[config.mk]
export PLATFORM = ihp-sg13g2
export DESIGN_NAME = multicycle_ctrl_flat
export DESIGN_NICKNAME = d
export VERILOG_FILES = /design/src/rtl/multicycle_ctrl_if.sv /design/src/rtl/multicycle_ctrl.sv /design/src/flat_wrapper.sv
export SDC_FILE = /design/constraint.sdc
export NUM_CORES = 1
export LEC_CHECK = 0
export BUFFER_PORTS_ARGS = -buffer_cell sg13g2_buf_4
export CAP_MARGIN = 20
export CORE_MARGIN = 17
export CORE_UTILIZATION = 47
export DETAILED_ROUTE_END_ITERATION = 10
export GPL_ROUTABILITY_DRIVEN = 0
export GPL_TIMING_DRIVEN = 0
export PLACE_DENSITY = 0.87
export SETUP_SLACK_MARGIN = 0.3
export SLEW_MARGIN = 5
export SYNTH_ARGS = -nofsm -noshare
export SYNTH_HDL_FRONTEND = slang
export SYNTH_SLANG_ARGS = --single-unit
[constraint.sdc]
create_clock -name clk -period 1.15 [get_ports clk]
set_clock_uncertainty 0.1 [all_clocks]
set_input_delay 0.115 -clock clk [delete_from_list [all_inputs] [get_ports clk]]
set_output_delay 0.115 -clock clk [all_outputs]
set_load 0.1 [all_outputs]
[src/rtl/multicycle_ctrl_if.sv]
// Handshake and control bundle between the multicycle controller (master)
// and the instruction register / datapath / data memory side (slave).
interface multicycle_ctrl_if #(
   parameter int OPW   = 4,
   parameter int DEPTH = 15,
   parameter int SPW   = $clog2(DEPTH + 1)
);
   logic [OPW-1:0] opcode;
   logic           instr_valid;
   logic           zero;
   logic           mem_ready;

   logic           ir_wr;
   logic           pc_wr;
   logic           pc_src;
   logic           lwsw;
   logic           jump;
   logic           branch;
   logic           memread;
   logic           memwrt;
   logic           memtoreg;
   logic           regwrt;
   logic           regsrc;
   logic           push;
   logic           pop;
   logic [1:0]     wrtdata;
   logic [2:0]     ALUop;
   logic [SPW-1:0] stack_addr;
   logic [SPW-1:0] sp_count;
   logic           stack_full;
   logic           stack_empty;
   logic           illegal;
   logic           stack_fault;
   logic           busy;

   modport master (
      input  opcode, instr_valid, zero, mem_ready,
      output ir_wr, pc_wr, pc_src, lwsw, jump, branch, memread, memwrt,
             memtoreg, regwrt, regsrc, push, pop, wrtdata, ALUop,
             stack_addr, sp_count, stack_full, stack_empty, illegal,
             stack_fault, busy
   );

   modport slave (
      output opcode, instr_valid, zero, mem_ready,
      input  ir_wr, pc_wr, pc_src, lwsw, jump, branch, memread, memwrt,
             memtoreg, regwrt, regsrc, push, pop, wrtdata, ALUop,
             stack_addr, sp_count, stack_full, stack_empty, illegal,
             stack_fault, busy
   );
endinterface

[src/rtl/multicycle_ctrl.sv]
// Multicycle FETCH/DECODE/EXEC/MEM/WB controller with hardware stack pointer.
// Define CTRL_STACK_GUARD_EN to enable the DECODE overflow/underflow guard.
//
// state    | meaning
// ---------+---------------------------------------------------------
// S_FETCH  | idle, waiting for instr_valid; latches opcode into op_q
// S_DECODE | legality and stack guard check
// S_EXEC   | ALU/shift/jump/branch complete here; address phase for mem ops
// S_MEM    | data memory access held until mem_ready
// S_WB     | register write-back for LW and POP
module multicycle_ctrl #(
   parameter int OPW   = 4,
   parameter int DEPTH = 15,
   parameter int SPW   = $clog2(DEPTH + 1)
) (
   input  logic             clk,
   input  logic             reset,
   multicycle_ctrl_if.master bus
);

   typedef enum logic [2:0] {
      S_FETCH,
      S_DECODE,
      S_EXEC,
      S_MEM,
      S_WB
   } state_t;

   localparam logic [SPW-1:0] SP_MAX = SPW'(DEPTH);

   state_t         state;
   state_t         state_nxt;
   logic [OPW-1:0] op_q;
   logic [SPW-1:0] sp_count;
   logic [SPW-1:0] sp_inc;
   logic [SPW-1:0] sp_dec;
   logic           sp_inc_en;
   logic           sp_dec_en;

   logic [3:0] op_lo;
   logic       hi_zero;
   logic       op_legal;
   logic       op_alu;
   logic       op_shift;
   logic       op_lw;
   logic       op_sw;
   logic       op_jump;
   logic       op_beq;
   logic       op_push;
   logic       op_pop;
   logic       sp_full;
   logic       sp_empty;
   logic       guard_trip;
   logic [2:0] alu_code;

   logic           c_ir_wr, c_pc_wr, c_pc_src, c_lwsw, c_jump, c_branch;
   logic           c_memread, c_memwrt, c_memtoreg, c_regwrt, c_regsrc;
   logic           c_push, c_pop, c_illegal, c_fault;
   logic [1:0]     c_wrtdata;
   logic [2:0]     c_aluop;
   logic [SPW-1:0] c_stack_addr;

   assign op_lo    = op_q[3:0];
   assign hi_zero  = ((op_q >> 4) == '0);
   assign op_legal = hi_zero && !(op_lo inside {4'b0111, 4'b1010, 4'b1011});
   assign op_alu   = hi_zero && (op_lo inside {4'b0000, 4'b0001, 4'b0010,
                                               4'b0011, 4'b0101, 4'b0110});
   assign op_shift = hi_zero && (op_lo == 4'b0100);
   assign op_lw    = hi_zero && (op_lo == 4'b1000);
   assign op_sw    = hi_zero && (op_lo == 4'b1001);
   assign op_jump  = hi_zero && (op_lo == 4'b1100);
   assign op_beq   = hi_zero && (op_lo == 4'b1101);
   assign op_push  = hi_zero && (op_lo == 4'b1110);
   assign op_pop   = hi_zero && (op_lo == 4'b1111);

   assign sp_full  = (sp_count == SP_MAX);
   assign sp_empty = (sp_count == '0);

   // Wrap in both directions; only reachable when the guard is compiled out.
   assign sp_inc = sp_full  ? '0     : sp_count + SPW'(1);
   assign sp_dec = sp_empty ? SP_MAX : sp_count - SPW'(1);

`ifdef CTRL_STACK_GUARD_EN
   assign guard_trip = (op_push && sp_full) || (op_pop && sp_empty);
`else
   assign guard_trip = 1'b0;
`endif

   always_comb begin
      alu_code = 3'b000;
      case (op_lo)
         4'b0001: alu_code = 3'b001;
         4'b0010: alu_code = 3'b100;
         4'b0011: alu_code = 3'b101;
         4'b0101: alu_code = 3'b010;
         4'b0110: alu_code = 3'b011;
         default: alu_code = 3'b000;
      endcase
   end

   assign sp_inc_en = (state == S_MEM) && bus.mem_ready && op_push;
   assign sp_dec_en = (state == S_WB) && op_pop;

   always_ff @(posedge clk) begin
      if (reset) begin
         state    <= S_FETCH;
         op_q     <= '0;
         sp_count <= '0;
      end else begin
         state <= state_nxt;
         if (state == S_FETCH && bus.instr_valid)
            op_q <= bus.opcode;
         if (sp_inc_en)
            sp_count <= sp_inc;
         else if (sp_dec_en)
            sp_count <= sp_dec;
      end
   end

   always_comb begin
      state_nxt    = state;
      c_ir_wr      = 1'b0;
      c_pc_wr      = 1'b0;
      c_pc_src     = 1'b0;
      c_lwsw       = 1'b0;
      c_jump       = 1'b0;
      c_branch     = 1'b0;
      c_memread    = 1'b0;
      c_memwrt     = 1'b0;
      c_memtoreg   = 1'b0;
      c_regwrt     = 1'b0;
      c_regsrc     = 1'b0;
      c_push       = 1'b0;
      c_pop        = 1'b0;
      c_illegal    = 1'b0;
      c_fault      = 1'b0;
      c_wrtdata    = 2'b00;
      c_aluop      = 3'b000;
      c_stack_addr = '0;

      case (state)
         S_FETCH: begin
            if (bus.instr_valid) begin
               c_ir_wr   = 1'b1;
               state_nxt = S_DECODE;
            end
         end

         S_DECODE: begin
            if (!op_legal) begin
               c_illegal = 1'b1;
               c_pc_wr   = 1'b1;
               state_nxt = S_FETCH;
            end else if (guard_trip) begin
               c_fault   = 1'b1;
               c_pc_wr   = 1'b1;
               state_nxt = S_FETCH;
            end else begin
               state_nxt = S_EXEC;
            end
         end

         S_EXEC: begin
            state_nxt = S_FETCH;
            if (op_alu || op_shift) begin
               c_regwrt = 1'b1;
               c_pc_wr  = 1'b1;
               c_aluop  = alu_code;
               if (op_shift) begin
                  c_wrtdata = 2'b01;
                  c_regsrc  = 1'b1;
               end
            end else if (op_jump) begin
               c_jump  = 1'b1;
               c_pc_wr = 1'b1;
            end else if (op_beq) begin
               c_branch = 1'b1;
               c_pc_src = bus.zero;
               c_aluop  = 3'b001;
               c_pc_wr  = 1'b1;
            end else if (op_lw || op_sw) begin
               c_lwsw    = op_lw;
               state_nxt = S_MEM;
            end else if (op_push || op_pop) begin
               c_regsrc  = 1'b1;
               state_nxt = S_MEM;
            end
         end

         S_MEM: begin
            if (op_lw) begin
               c_memread = 1'b1;
            end else if (op_sw) begin
               c_memwrt = 1'b1;
            end else if (op_push) begin
               c_memwrt     = 1'b1;
               c_push       = 1'b1;
               c_stack_addr = sp_count;
            end else if (op_pop) begin
               c_memread    = 1'b1;
               c_pop        = 1'b1;
               c_stack_addr = sp_count - SPW'(1);
            end
            if (bus.mem_ready) begin
               if (op_sw || op_push) begin
                  c_pc_wr   = 1'b1;
                  state_nxt = S_FETCH;
               end else begin
                  state_nxt = S_WB;
               end
            end
         end

         S_WB: begin
            c_regwrt   = 1'b1;
            c_pc_wr    = 1'b1;
            c_memtoreg = op_lw;
            if (op_pop) begin
               c_wrtdata = 2'b10;
               c_regsrc  = 1'b1;
            end
            state_nxt = S_FETCH;
         end

         default: state_nxt = S_FETCH;
      endcase
   end

   assign bus.ir_wr       = c_ir_wr;
   assign bus.pc_wr       = c_pc_wr;
   assign bus.pc_src      = c_pc_src;
   assign bus.lwsw        = c_lwsw;
   assign bus.jump        = c_jump;
   assign bus.branch      = c_branch;
   assign bus.memread     = c_memread;
   assign bus.memwrt      = c_memwrt;
   assign bus.memtoreg    = c_memtoreg;
   assign bus.regwrt      = c_regwrt;
   assign bus.regsrc      = c_regsrc;
   assign bus.push        = c_push;
   assign bus.pop         = c_pop;
   assign bus.wrtdata     = c_wrtdata;
   assign bus.ALUop       = c_aluop;
   assign bus.stack_addr  = c_stack_addr;
   assign bus.sp_count    = sp_count;
   assign bus.stack_full  = sp_full;
   assign bus.stack_empty = sp_empty;
   assign bus.illegal     = c_illegal;
   assign bus.stack_fault = c_fault;
   assign bus.busy        = (state != S_FETCH);

endmodule
[src/flat_wrapper.sv]
// flat-port wrapper written by rule: the top's interface ports become plain ports
module multicycle_ctrl_flat 
#(
   parameter int OPW   = 4,
   parameter int DEPTH = 15,
   parameter int SPW   = $clog2(DEPTH + 1)
)
  (clk, reset, bus_opcode, bus_instr_valid, bus_zero, bus_mem_ready, bus_ir_wr, bus_pc_wr, bus_pc_src, bus_lwsw, bus_jump, bus_branch, bus_memread, bus_memwrt, bus_memtoreg, bus_regwrt, bus_regsrc, bus_push, bus_pop, bus_wrtdata, bus_ALUop, bus_stack_addr, bus_sp_count, bus_stack_full, bus_stack_empty, bus_illegal, bus_stack_fault, bus_busy);
  multicycle_ctrl_if #(.OPW(OPW), .DEPTH(DEPTH), .SPW(SPW)) bus_i ();
  input  logic clk;
  input  logic reset;
  input wire logic [$bits(bus_i.opcode)-1:0] bus_opcode;
  input wire logic [$bits(bus_i.instr_valid)-1:0] bus_instr_valid;
  input wire logic [$bits(bus_i.zero)-1:0] bus_zero;
  input wire logic [$bits(bus_i.mem_ready)-1:0] bus_mem_ready;
  output wire logic [$bits(bus_i.ir_wr)-1:0] bus_ir_wr;
  output wire logic [$bits(bus_i.pc_wr)-1:0] bus_pc_wr;
  output wire logic [$bits(bus_i.pc_src)-1:0] bus_pc_src;
  output wire logic [$bits(bus_i.lwsw)-1:0] bus_lwsw;
  output wire logic [$bits(bus_i.jump)-1:0] bus_jump;
  output wire logic [$bits(bus_i.branch)-1:0] bus_branch;
  output wire logic [$bits(bus_i.memread)-1:0] bus_memread;
  output wire logic [$bits(bus_i.memwrt)-1:0] bus_memwrt;
  output wire logic [$bits(bus_i.memtoreg)-1:0] bus_memtoreg;
  output wire logic [$bits(bus_i.regwrt)-1:0] bus_regwrt;
  output wire logic [$bits(bus_i.regsrc)-1:0] bus_regsrc;
  output wire logic [$bits(bus_i.push)-1:0] bus_push;
  output wire logic [$bits(bus_i.pop)-1:0] bus_pop;
  output wire logic [$bits(bus_i.wrtdata)-1:0] bus_wrtdata;
  output wire logic [$bits(bus_i.ALUop)-1:0] bus_ALUop;
  output wire logic [$bits(bus_i.stack_addr)-1:0] bus_stack_addr;
  output wire logic [$bits(bus_i.sp_count)-1:0] bus_sp_count;
  output wire logic [$bits(bus_i.stack_full)-1:0] bus_stack_full;
  output wire logic [$bits(bus_i.stack_empty)-1:0] bus_stack_empty;
  output wire logic [$bits(bus_i.illegal)-1:0] bus_illegal;
  output wire logic [$bits(bus_i.stack_fault)-1:0] bus_stack_fault;
  output wire logic [$bits(bus_i.busy)-1:0] bus_busy;
  assign bus_i.opcode = bus_opcode;
  assign bus_i.instr_valid = bus_instr_valid;
  assign bus_i.zero = bus_zero;
  assign bus_i.mem_ready = bus_mem_ready;
  assign bus_ir_wr = bus_i.ir_wr;
  assign bus_pc_wr = bus_i.pc_wr;
  assign bus_pc_src = bus_i.pc_src;
  assign bus_lwsw = bus_i.lwsw;
  assign bus_jump = bus_i.jump;
  assign bus_branch = bus_i.branch;
  assign bus_memread = bus_i.memread;
  assign bus_memwrt = bus_i.memwrt;
  assign bus_memtoreg = bus_i.memtoreg;
  assign bus_regwrt = bus_i.regwrt;
  assign bus_regsrc = bus_i.regsrc;
  assign bus_push = bus_i.push;
  assign bus_pop = bus_i.pop;
  assign bus_wrtdata = bus_i.wrtdata;
  assign bus_ALUop = bus_i.ALUop;
  assign bus_stack_addr = bus_i.stack_addr;
  assign bus_sp_count = bus_i.sp_count;
  assign bus_stack_full = bus_i.stack_full;
  assign bus_stack_empty = bus_i.stack_empty;
  assign bus_illegal = bus_i.illegal;
  assign bus_stack_fault = bus_i.stack_fault;
  assign bus_busy = bus_i.busy;
  multicycle_ctrl #(.OPW(OPW), .DEPTH(DEPTH), .SPW(SPW)) u_core (.clk(clk), .reset(reset), .bus(bus_i));
endmodule
==> impl_metrics.csv, run 1 <==
group,metric,value,unit
synth,syn-cell-area,1880,µm²
place,hpwlAfterDp,4.07,mm
synth,synth_cell_type_count,33,
synth,ys.warnings.count,1,
floorplanning,floorplan.die.height,97.3,µm
synth,yosys_register_bits,11,
clock_tree,cts-root-to-sink-buffers,2,
place,io_buffer_count,38,
clock_tree,root_buffer,"sg13g2_buf_2",
status,failed_stage,"clock tree synthesis",
status,run.stop_error,"[ERROR DPL-0038] Utilization greater than 100%, impossible to legalize",
floorplanning,rows,16,
synth,sequential_cell_area_fraction_in_the_yosys_report,28.6,%
floorplanning,design.portCount,40,
clock_tree,cts_inserted_buffers,3,
floorplanning,initial_core_util,49.5,%
status,outcome,"aborted with a tool error",
clock_tree,clkSinkCount,11,
synth,postSynthCellCount,156,
clock_tree,cts_hold_buf,0,
place,number_of_cells_after_detailed_placement,213,
synth,yosys_most_used_dff,"sg13g2_dfrbpq_1",
clock_tree,post_cts.repair.setup_buffers,51,
clock_tree,cts.repair.resized,79,
floorplanning,dieWidth,97.3,µm
synth,synth_area_per_cell,12.1,µm²
clock_tree,clock_tree.htree_level_count,1,
-- synthesized netlist by cell type (3+ instances only) --
| library cell | n | area, µm² |
|---|---|---|
| sg13g2_nand2_1 | 14 | 102 |
| sg13g2_inv_1 | 12 | 65.3 |
| sg13g2_nand2b_1 | 11 | 99.8 |
| sg13g2_nand4_1 | 7 | 76.2 |
| sg13g2_nor3_1 | 10 | 90.7 |
| sg13g2_nand3b_1 | 4 | 50.8 |
| sg13g2_nor4_1 | 3 | 32.7 |
| sg13g2_buf_2 | 3 | 27.2 |
| sg13g2_or3_1 | 4 | 50.8 |
| sg13g2_nor2_1 | 15 | 109 |
| sg13g2_dfrbpq_1 | 11 | 539 |
| sg13g2_buf_1 | 6 | 43.5 |
| sg13g2_a21oi_1 | 13 | 118 |
| sg13g2_a21o_1 | 3 | 38.1 |
| sg13g2_nor2b_1 | 4 | 36.3 |
| sg13g2_and2_1 | 4 | 36.3 |
| sg13g2_o21ai_1 | 3 | 27.2 |
| sg13g2_nand3_1 | 12 | 109 |
-- logic make-up after synthesis --
| group | synth area share, % |
|---|---|
| buffers and inverters | 8.48 |
| DFF | 28.6 |
| muxes | 0.963 |
| AOI/OAI and AO/OA | 11.1 |
| xor gates and xnor gates | 1.54 |
| and+or+nand+nor | 48.6 |
| other | 0.771 |
-- metrics by stage --
stage / hold WS, ps / setup WS (ps) / cell area [µm²]
2_1_floorplan: 120 / -407 / 2210
3_3_place_gp: 194 / -139 / 2760
3_5_place_dp: 195 / -373 / 2830
==> inputs of run 2 (changes only) <==
--- a/config.mk
+++ b/config.mk
@@ -7,13 +7,12 @@
 export LEC_CHECK = 0
 export BUFFER_PORTS_ARGS = -buffer_cell sg13g2_buf_4
 export CAP_MARGIN = 20
-export CORE_MARGIN = 17
-export CORE_UTILIZATION = 47
+export CORE_AREA = 17 17 108 111
 export DETAILED_ROUTE_END_ITERATION = 10
+export DIE_AREA = 0 0 125 128
 export GPL_ROUTABILITY_DRIVEN = 0
 export GPL_TIMING_DRIVEN = 0
-export PLACE_DENSITY = 0.87
-export SETUP_SLACK_MARGIN = 0.3
+export PLACE_DENSITY_LB_ADDON = 0.15
 export SLEW_MARGIN = 5
 export SYNTH_ARGS = -nofsm -noshare
 export SYNTH_HDL_FRONTEND = slang
==> constraint.sdc (replaced) <==
create_clock -name clk -period 1.5 [get_ports clk]
set_clock_uncertainty 0.1 [all_clocks]
set_input_delay 0.15 -clock clk [delete_from_list [all_inputs] [get_ports clk]]
set_output_delay 0.15 -clock clk [all_outputs]
set_load 0.1 [all_outputs]
==> run 2 against run 1 <==
Against the previous run:
- the run now ends clean
- synthesized cell count unchanged
- area after synthesis unchanged
==> impl_metrics.csv, run 2 <==
group,metric,value,unit
status,outcome,"complete, no violations",
synth,synth_cell_type_count,33,
floorplanning,design.die.area,16000,µm²
global_routing,grt_start_max_net_pins,9,
layout,drive_above_1_share,35.7,%
sta,fin_setup_tns,0,ps
layout,finished_cell_area,3040,µm²
place,number_of_cells_after_detailed_placement,213,
synth,synth_top_area_share,28.6,%
worst_setup_path,startpoint_type,"flip-flop",
floorplanning,floorplan.die.height,128,µm
pwr,peakVddDrop,2.12,mV
layout,fin_cells,235,
floorplanning,num_tap_cells,0,
global_routing,first_global_vias,1286,
layout,flow.area_growth_from_synthesis,61.6,%
worst_setup_path,worst-r2r-cell-count,8,
layout,final_core_util,37.0,%
synth,yosys_register_bits,11,
synth,synth.top_cells.by_area,"sg13g2_dfrbpq_1 29%, sg13g2_a21oi_1 6.3%, sg13g2_nor2_1 5.8%",
synth,ys.warnings.count,1,
detailed_routing,final_antenna_net_count,0,
sta,timing.fmax,693,MHz
detailed_routing,detailroute.wirelength.metal4,63,µm
worst_setup_path,setup.reg_to_reg.worst_slack,100,ps
detailed_routing,drt_wl_total,5.37,mm
detailed_routing,wl_metal2,2.61,mm
place,hpwlAfterDp,4.28,mm
flow_run,max_cap_viol_count,0,
floorplanning,rows,24,
worst_setup_path,highest_fanout_seen_on_the_critical_path,8,
place,placement.cell_area,2730,µm²
sta,period_utilisation_layout,96.2,%
floorplanning,initial_core_util,22.9,%
pwr,static-leakage-power,342,nW
worst_setup_path,critical_path_required,1250,ps
synth,yosys_most_used_dff,"sg13g2_dfrbpq_1",
floorplanning,design.portCount,40,
place,io_buffer_count,38,
clock_tree,worst_setup_hold_path_clk_slew,50,ps
worst_setup_path,critPathKind,"reg2out",
layout,layout.cells.most_common,"sg13g2_buf_4",
clock_tree,cts-root-to-sink-buffers,2,
detailed_routing,vias_cell,5.48,
sta,max_slew.worst_pin.slew,268,ps
pwr,power,0.889,mW
detailed_routing,drcViolationCount,0,
global_routing,grt_resource_usage_total,4.69,%
sta,setup_violations,0,
clock_tree,clock_tree.htree_level_count,1,
synth,sequential_cell_area_fraction_in_the_yosys_report,28.6,%
sta,max-slew-margin-rel,89.3,%
synth,synth_area_per_cell,12.1,µm²
clock_tree,cts_inserted_buffers,3,
worst_hold_path,min-delay-path-class,"in2reg",
worst_hold_path,min_delay_path_depth,3,
global_routing,first_pass_grt_wire_length,8.28,mm
layout,num-nets-final,245,
detailed_routing,routedWlPerCell,22.9,µm
synth,netlist.top_cell.by_area,"sg13g2_dfrbpq_1",
worst_hold_path,startpoint_of_the_tightest_hold_check_path,"bus_opcode[2]",
floorplanning,core_area,8230,µm²
synth,postSynthCellCount,156,
clock_tree,clk_latency,170,ps
clock_tree,root_buffer,"sg13g2_buf_4",
pwr,power.density_cell_area,292,nW/µm²
detailed_routing,wl_metal3,2.70,mm
detailed_routing,drt_pass1_iterations,4,
clock_tree,tritoncts_clock_tree,"done",
worst_setup_path,r2r-end,"u_core.state[1]",
worst_setup_path,r2r-start,"u_core.state[1]",
layout,antennaDiodeCount,0,
worst_hold_path,hold-path-endpoint,"u_core.op_lo[2]",
clock_tree,clkSinkCount,11,
sta,pins_over_their_fanout_limit,0,
synth,syn-cell-area,1880,µm²
global_routing,initial_antenna_violation_count,0,
sta,finalHoldViolCount,0,
layout,layout_common_cells,"37 x sg13g2_buf_4, 20 x sg13g2_buf_1, 14 x sg13g2_buf_8",
worst_setup_path,critPathArrivalTime,1190,ps
sta,finalWorstPathRequiredPeriod,1440,ps
detailed_routing,drt-initial-drc-count,75,
synth,ys_top_cells_by_count,"15 x sg13g2_nor2_1, 14 x sg13g2_nand2_1, 13 x sg13g2_a21oi_1",
floorplanning,dieWidth,125,µm
worst_setup_path,critPathCaptureType,"primary output",
synth,yosys.cell_count.top_type,"sg13g2_nor2_1",
sta,timing.final.max_slew_violations,0,
global_routing,global_route_overflow,0,
detailed_routing,vias,1287,
==> run 2: cell families (layout without fill, tap and decap cells) <==
family,count (synthesis),count (layout),share of synthesized area [%]
multiplexers,1,1,0.963
buffers and inverters,22,91,8.48
XOR/XNOR,2,2,1.54
AO/OA/AOI/OAI,21,21,11.1
flip-flops,11,11,28.6
AND/OR/NAND/NOR,97,97,48.6
other,2,12,0.771
==> run 2: power by group <==
part | internal, mW | switching, mW | total [mW]
clock network | 0.0756 | 0.0683 | 0.144
registers | 0.419 | 0.0114 | 0.430
logic | 0.131 | 0.184 | 0.314
==> run 2: layer usage <==
metal / track usage [%] / share of wire, %
Metal5: 0 / 0
Metal4: 0 / 1.2
Metal3: 8.13 / 50
Metal2: 11.0 / 49
==> run 2: critical path, stage by stage (launching register included) <==
cell and delay, ps:
sg13g2_dfrbpq_1 190, sg13g2_buf_8 70, sg13g2_buf_4 100, sg13g2_nand2b_2 90, sg13g2_nor3_2 140, sg13g2_nand3_1 130, sg13g2_buf_1 100, sg13g2_inv_1 30
sg13g2_buf_4 160
==> run 2: worst max path at each step <==
stage | cells after the start | start | slack, ps | endpoint
after floorplan | 5 | u_core.op_lo[3] | -90 | bus_pc_wr
after global placement | 4 | u_core.state[0] | 220 | u_core.bus.sp_count[1]
after detailed placement | 6 | u_core.state[1] | 30 | bus_push
after CTS | 7 | u_core.state[1] | 4 | bus_regsrc
after global routing | 8 | u_core.state[1] | -40 | bus_wrtdata[0]
final | 8 | u_core.state[1] | 60 | bus_wrtdata[0]
==> run 2: stage by stage <==
step | hold WS, ps | setup WS, ps
after detailed placement | 226 | 27.0
final | 48.1 | 57.0
after floorplan | 144 | -93.7
after CTS | 42.0 | 3.69
after global placement | 226 | 219
after global routing | 49.1 | -39.4
==> run 2: area by class of cell <==
cell class / count / area (µm²)
inverters: 12 / 67.1
repair buffers: 65 / 860
clock buffers: 3 / 43.5
clock inverters: 1 / 5.44
fillers: 570 / 5190
flip-flops and latches: 11 / 548
multi-input cells: 121 / 1260
plain buffers: 10 / 172
tie cells: 12 / 87.1
==> run 2: timing repair <==
action	4_1_cts	5_1_grt
hold buffers	0	0
gates resized for setup	7	17
setup endpoints to repair	18	20
setup buffers	5	13
gates cloned	0	0
pin swaps	5	7
No activity file was read; power rests on OpenSTA's default activity.
==> inputs of run 3 (changes only) <==
--- a/config.mk
+++ b/config.mk
@@ -5,6 +5,7 @@
 export SDC_FILE = /design/constraint.sdc
 export NUM_CORES = 1
 export LEC_CHECK = 0
+export ABC_AREA = 1
 export BUFFER_PORTS_ARGS = -buffer_cell sg13g2_buf_4
 export CAP_MARGIN = 20
 export CORE_AREA = 17 17 108 111
==> run 3 against run 2 <==
Against the previous run:
- count of clock-buffer cells in the layout stayed put
- hold slack worse by 30 ps
- via count is 18% lower
- setup slack better by 34 ps
- critical path depth stayed put
- non-clock buffer count is 25 lower
- cell count is 8.5% lower
- flip-flop and latch count stayed put
- area after synthesis is 8.5% lower
- combinational power is 4% lower
- critical path type unchanged
- critical endpoint is now bus_ALUop[0]
==> impl_metrics.csv, run 3 <==
group,metric,value,unit
sta,setup_violations,0,
global_routing,global_route_overflow,0,
clock_tree,clkSinkCount,11,
worst_hold_path,min_delay_path_depth,2,
detailed_routing,drt_pass1_iterations,4,
synth,yosys_register_bits,11,
worst_setup_path,crit_path_frequent_cell,"sg13g2_nor2_2",
sta,timing.fmax,710,MHz
sta,pins_over_their_fanout_limit,0,
synth,yosys.cell_count.top_type,"sg13g2_nand2_1",
worst_setup_path,critPathKind,"reg2out",
sta,max-slew-margin-rel,92.9,%
flow_run,max_cap_viol_count,0,
global_routing,grt_start_max_net_pins,9,
detailed_routing,drcViolationCount,0,
synth,synth_top_area_share,31.3,%
synth,synth.top_cells.by_area,"sg13g2_dfrbpq_1 31%, sg13g2_nand2_1 13%, sg13g2_nor2_1 8.4%",
synth,ys.warnings.count,1,
global_routing,initial_antenna_violation_count,0,
clock_tree,clk_latency,170,ps
global_routing,first_global_vias,1127,
worst_setup_path,critPathCaptureType,"primary output",
sta,period_utilisation_layout,93.9,%
pwr,comb_power_share,33.2,%
synth,sequential_cell_area_fraction_in_the_yosys_report,31.3,%
global_routing,grt_resource_usage_total,4.00,%
layout,drive_above_1_share,37.2,%
worst_setup_path,timing.critical_path.from,"u_core.state[2]",
detailed_routing,routedWlPerCell,20.3,µm
synth,synth_cell_type_count,22,
layout,layout.cells.most_common,"sg13g2_buf_4",
detailed_routing,vias,1059,
place,pre_cts_ws,217,ps
global_routing,first_pass_grt_wire_length,7.08,mm
floorplanning,num_tap_cells,0,
layout,layout_common_cells,"38 x sg13g2_buf_4, 26 x sg13g2_nand2_1, 18 x sg13g2_inv_1",
worst_setup_path,r2r-start,"u_core.op_lo[1]",
detailed_routing,vias_cell,4.93,
floorplanning,design.portCount,40,
clock_tree,cts_inserted_buffers,3,
place,io_buffer_count,38,
worst_hold_path,startpoint_of_the_tightest_hold_check_path,"reset",
synth,yosys_most_used_dff,"sg13g2_dfrbpq_1",
sta,timing.hold.ws,17.7,ps
worst_setup_path,worst_path_largest_cell_delay,210,ps
sta,setup_ws,91.5,ps
pwr,switching_share,33.9,%
pwr,power.density_cell_area,353,nW/µm²
clock_tree,root_buffer,"sg13g2_buf_4",
worst_setup_path,critical_path_required,1250,ps
sta,finalHoldViolCount,0,
detailed_routing,final_antenna_net_count,0,
floorplanning,dieWidth,125,µm
floorplanning,floorplan.die.height,128,µm
worst_setup_path,timing.critical_path.cells,"inv_4 > nand2_2 > nor2_2 > nand3_1 > nor2_2 > inv_2 > o21ai_1 > buf_8",
synth,synth_area_per_cell,11.2,µm²
synth,syn-cell-area,1720,µm²
worst_hold_path,min-delay-path-class,"in2reg",
worst_hold_path,hold-path-endpoint,"u_core.bus.sp_count[1]",
pwr,internal_power_contribution,0.603,mW
layout,num-nets-final,225,
worst_setup_path,highest_fanout_seen_on_the_critical_path,4,
worst_setup_path,setup.reg_to_reg.worst_slack,400,ps
layout,antennaDiodeCount,0,
floorplanning,initial_core_util,20.9,%
clock_tree,tritoncts_clock_tree,"done",
sta,finalWorstPathRequiredPeriod,1410,ps
sta,rsz0062_at_grt,"no",
worst_setup_path,timing.critical_path.slowest_stage_cell,"sg13g2_dfrbpq_2",
synth,postSynthCellCount,154,
layout,finished_cell_area,2590,µm²
synth,ys_top_cells_by_count,"30 x sg13g2_nand2_1, 20 x sg13g2_inv_1, 20 x sg13g2_nor2_1",
clock_tree,cts-root-to-sink-buffers,2,
sta,max_slew.worst_pin.slew,178,ps
clock_tree,worst_setup_hold_path_clk_slew,50,ps
pwr,clock_power_share,16.3,%
sta,timing.final.max_slew_violations,0,
clock_tree,clock_tree.htree_level_count,1,
status,outcome,"complete, no violations",
worst_setup_path,r2r-end,"u_core.bus.sp_count[2]",
detailed_routing,drt_wl_total,4.36,mm
pwr,peakVddDrop,2.72,mV
floorplanning,design.die.area,16000,µm²
worst_setup_path,startpoint_type,"flip-flop",
place,hpwlAfterDp,3.72,mm
worst_setup_path,worst-r2r-cell-count,9,
detailed_routing,drt-initial-drc-count,45,
place,placement.cell_area,2410,µm²
pwr,flop_pwr_share,50.5,%
clock_tree,cts_hold_buf,0,
floorplanning,rows,24,
worst_setup_path,critPathArrivalTime,1160,ps
floorplanning,core_area,8230,µm²
pwr,static-leakage-power,361,nW
synth,netlist.top_cell.by_area,"sg13g2_dfrbpq_1",
layout,flow.area_growth_from_synthesis,50.0,%
pwr,net-switching-power,0.309,mW
[run 3: cell types whose count changed after synthesis, sizes merged, moves of 4 or more]
cell	delta
nand2	+19
inv	+13
nand2b	-10
o21ai	+10
nor2	+9
nor3	-8
buf	-7
nand4	-7
and2	-4
nand3b	-4
or3	-4
xnor2	+4
[run 3: per-stage QoR]
stage,power [mW],std cells,TNS [ps],util (%)
after floorplan,0.670,164,-2490,-
after global placement,0.752,202,0,29.1
after detailed placement,0.753,204,0,29.3
after CTS,0.908,208,0,29.9
after global routing,0.964,215,0,31.4
final,0.913,215,0,31.4
[run 3: area by class of cell]
type                            instances  area (µm²)
Buffer                                  3        29.0
Inverter                               25         154
Fill cell                             599        5640
Sequential cell                        11         550
Timing Repair Buffer                   47         671
Clock buffer                            3        43.5
Clock inverter                          1        5.44
Multi-Input combinational cell        113        1050
Tie cell                               12        87.1
[run 3: kinds of logic after synthesis]
group                     share of synthesized area [%]
buffers and inverters                              10.3
DFF                                                31.3
xor gates and xnor gates                           4.21
AOI/OAI and AO/OA                                  14.3
other                                             0.842
and+or+nand+nor                                    39.1
[run 3: timing repair]
action,4_1_cts,5_1_grt
setup buffers,0,7
gates resized for setup,0,11
endpoints found under the setup margin,0,6
[run 3: worst max path at each step]
stage	end	slack (ps)	depth (start not counted)
global placement	bus_regsrc	220	7
floorplan	bus_stack_addr[2]	-400	5
global route	bus_ALUop[0]	0.3	8
detailed placement	bus_regsrc	220	7
finish	bus_ALUop[0]	90	8
CTS	bus_regsrc	9	7
[run 3: power by group through the flow]
stage / registers [mW] / logic, mW / clock network, mW
floorplan: 0.460 / 0.210 / 0
global placement: 0.466 / 0.287 / 0
detailed placement: 0.466 / 0.287 / 0
CTS: 0.459 / 0.288 / 0.161
global route: 0.465 / 0.325 / 0.175
finish: 0.461 / 0.303 / 0.149
[run 3: metal layers]
metal | global-route usage, % | wire, µm | up-vias
Metal1 | - | - | 601
Metal2 | 9.51 | 2250 | 456
Metal3 | 6.82 | 2090 | 2
Metal4 | 0 | 22 | 0
Metal5 | 0 | 0 | -
[run 3: critical path, delay by kind of cell (launching register included)]
kind	cells	cell delay, ps
flip-flops	1	210
AND/OR/NAND/NOR	4	480
AO/OA/AOI/OAI	1	60
buffers and inverters	3	240
==> inputs of run 4 (changes only) <==
--- a/config.mk
+++ b/config.mk
@@ -8,9 +8,9 @@
 export ABC_AREA = 1
 export BUFFER_PORTS_ARGS = -buffer_cell sg13g2_buf_4
 export CAP_MARGIN = 20
-export CORE_AREA = 17 17 108 111
+export CORE_AREA = 25 25 116 119
 export DETAILED_ROUTE_END_ITERATION = 10
-export DIE_AREA = 0 0 125 128
+export DIE_AREA = 0 0 141 144
 export GPL_ROUTABILITY_DRIVEN = 0
 export GPL_TIMING_DRIVEN = 0
 export PLACE_DENSITY_LB_ADDON = 0.15
==> run 4 against run 3 <==
Against the previous run:
- cell count decreased by 1.4%
- power decreased by 0.28%
- final area decreased by 1.3%
- hold slack improved by 4.3 ps
- non-clock buffer count decreased by 3
- largest power group unchanged
- highest routed layer unchanged
==> impl_metrics.csv, run 4 (synthesis gave the netlist of run 3 again) <==
group,metric,value,unit
pwr,peakVddDrop,4.12,mV
global_routing,first_pass_grt_wire_length,7.00,mm
pwr,power,0.910,mW
clock_tree,cts_hold_buf,0,
detailed_routing,drt_pass1_iterations,4,
worst_setup_path,critPathKind,"reg2out",
worst_setup_path,startpoint_type,"flip-flop",
clock_tree,cts_inserted_buffers,3,
detailed_routing,drt-initial-drc-count,46,
detailed_routing,drt_wl_total,4.69,mm
flow_run,max_cap_viol_count,0,
layout,drive_above_1_share,37.3,%
floorplanning,design.portCount,40,
detailed_routing,vias,1047,
clock_tree,root_buffer,"sg13g2_buf_4",
detailed_routing,drcViolationCount,0,
worst_setup_path,critical_path_required,1250,ps
global_routing,grt_start_max_net_pins,9,
place,io_buffer_count,38,
layout,layout_common_cells,"39 x sg13g2_buf_4, 27 x sg13g2_nand2_1, 18 x sg13g2_inv_1",
place,hpwlAfterDp,4.09,mm
place,number_of_cells_after_detailed_placement,204,
layout,layout.cells.most_common,"sg13g2_buf_4",
floorplanning,dieWidth,141,µm
clock_tree,clk_latency,170,ps
layout,num-nets-final,222,
sta,rsz0062_at_grt,"no",
global_routing,global_route_overflow,0,
clock_tree,cts-root-to-sink-buffers,2,
worst_hold_path,min-delay-path-class,"in2reg",
place,pre_cts_ws,216,ps
worst_setup_path,critPathCaptureType,"primary output",
worst_setup_path,critPathArrivalTime,1150,ps
layout,fin_cells,212,
sta,timing.final.max_slew_violations,0,
detailed_routing,routedWlPerCell,22.1,µm
status,outcome,"complete, no violations",
global_routing,initial_antenna_violation_count,0,
floorplanning,core_area,8190,µm²
global_routing,grt_resource_usage_total,3.09,%
clock_tree,clock_tree.htree_level_count,1,
clock_tree,clkSinkCount,11,
global_routing,first_global_vias,1105,
sta,timing.fmax,714,MHz
pwr,power.density_cell_area,357,nW/µm²
sta,max_slew.worst_pin.slew,171,ps
floorplanning,num_tap_cells,0,
layout,antennaDiodeCount,0,
clock_tree,worst_setup_hold_path_clk_slew,50,ps
floorplanning,rows,24,
sta,max-slew-margin-rel,93.2,%
sta,period_utilisation_layout,93.3,%
pwr,static-leakage-power,363,nW
sta,finalHoldViolCount,0,
sta,finalWorstPathRequiredPeriod,1400,ps
detailed_routing,vias_cell,4.94,
detailed_routing,final_antenna_net_count,0,
sta,setup_ws,99.8,ps
floorplanning,design.die.area,20300,µm²
floorplanning,floorplan.die.height,144,µm
clock_tree,tritoncts_clock_tree,"done",
sta,pins_over_their_fanout_limit,0,
worst_setup_path,highest_fanout_seen_on_the_critical_path,4,
floorplanning,initial_core_util,21.1,%
layout,flow.area_growth_from_synthesis,48.0,%
sta,setup_violations,0,
==> run 4: worst max-delay path, cell delays in order, from the launching register on <==
cell and delay (ps):
sg13g2_dfrbpq_2 210, sg13g2_inv_4 40, sg13g2_nand2_2 60, sg13g2_nor2_2 110
sg13g2_nand3_1 180, sg13g2_buf_1 110, sg13g2_nand2_1 40, sg13g2_a21oi_1 50
sg13g2_nand2_1 70, sg13g2_buf_8 110
==> run 4: timing repair <==
item / 4_1_cts / 5_1_grt
setup endpoints to repair: 0 / 4
resized for setup: 0 / 9
setup buffers: 0 / 4
==> run 4: per-stage QoR <==
step           hold slack (ps)  setup TNS (ps)  cell area (µm²)  utilization (%)
2_1_floorplan              103           -2490             1840                -
3_3_place_gp               209               0             2400             29.3
3_5_place_dp               206               0             2410             29.4
4_1_cts                   16.9               0             2460             30.0
5_1_grt                   15.3               0             2550             31.2
6_report                  22.1               0             2550             31.2
==> run 4: layout make-up <==
cell class,count,area (µm²)
tie cells,12,87.1
clock inverters,1,5.44
clock buffers,3,43.5
multi-input cells,113,1040
flip-flops and latches,11,550
repair buffers,44,640
plain buffers,3,29.0
fillers,586,5640
inverters,25,154
==> run 4: metal layers <==
layer   wire length, µm  GRT usage, %  share of wire, %
Metal2             2480          7.01                53
Metal3             2190          5.47                47
Metal4               18             0              0.38
Metal5                0             0                 0
==> run 4: worst paths after layout <==
check | depth (start not counted) | endpoint | slack, ps | start
worst max-delay path | 9 | bus_pc_wr | 100 | u_core.state[2]
worst min-delay path | 2 | u_core.bus.sp_count[0] | 20 | reset
worst max register to register | 8 | u_core.bus.sp_count[2] | 430 | u_core.op_lo[0]
worst min register to register | 2 | u_core.bus.sp_count[0] | 210 | u_core.bus.sp_count[0]
==> run 4: where the power goes <==
group / internal, mW / switching [mW]
logic: 0.0892 / 0.211
clock network: 0.0758 / 0.0738
registers: 0.435 / 0.0254
total: 0.600 / 0.310
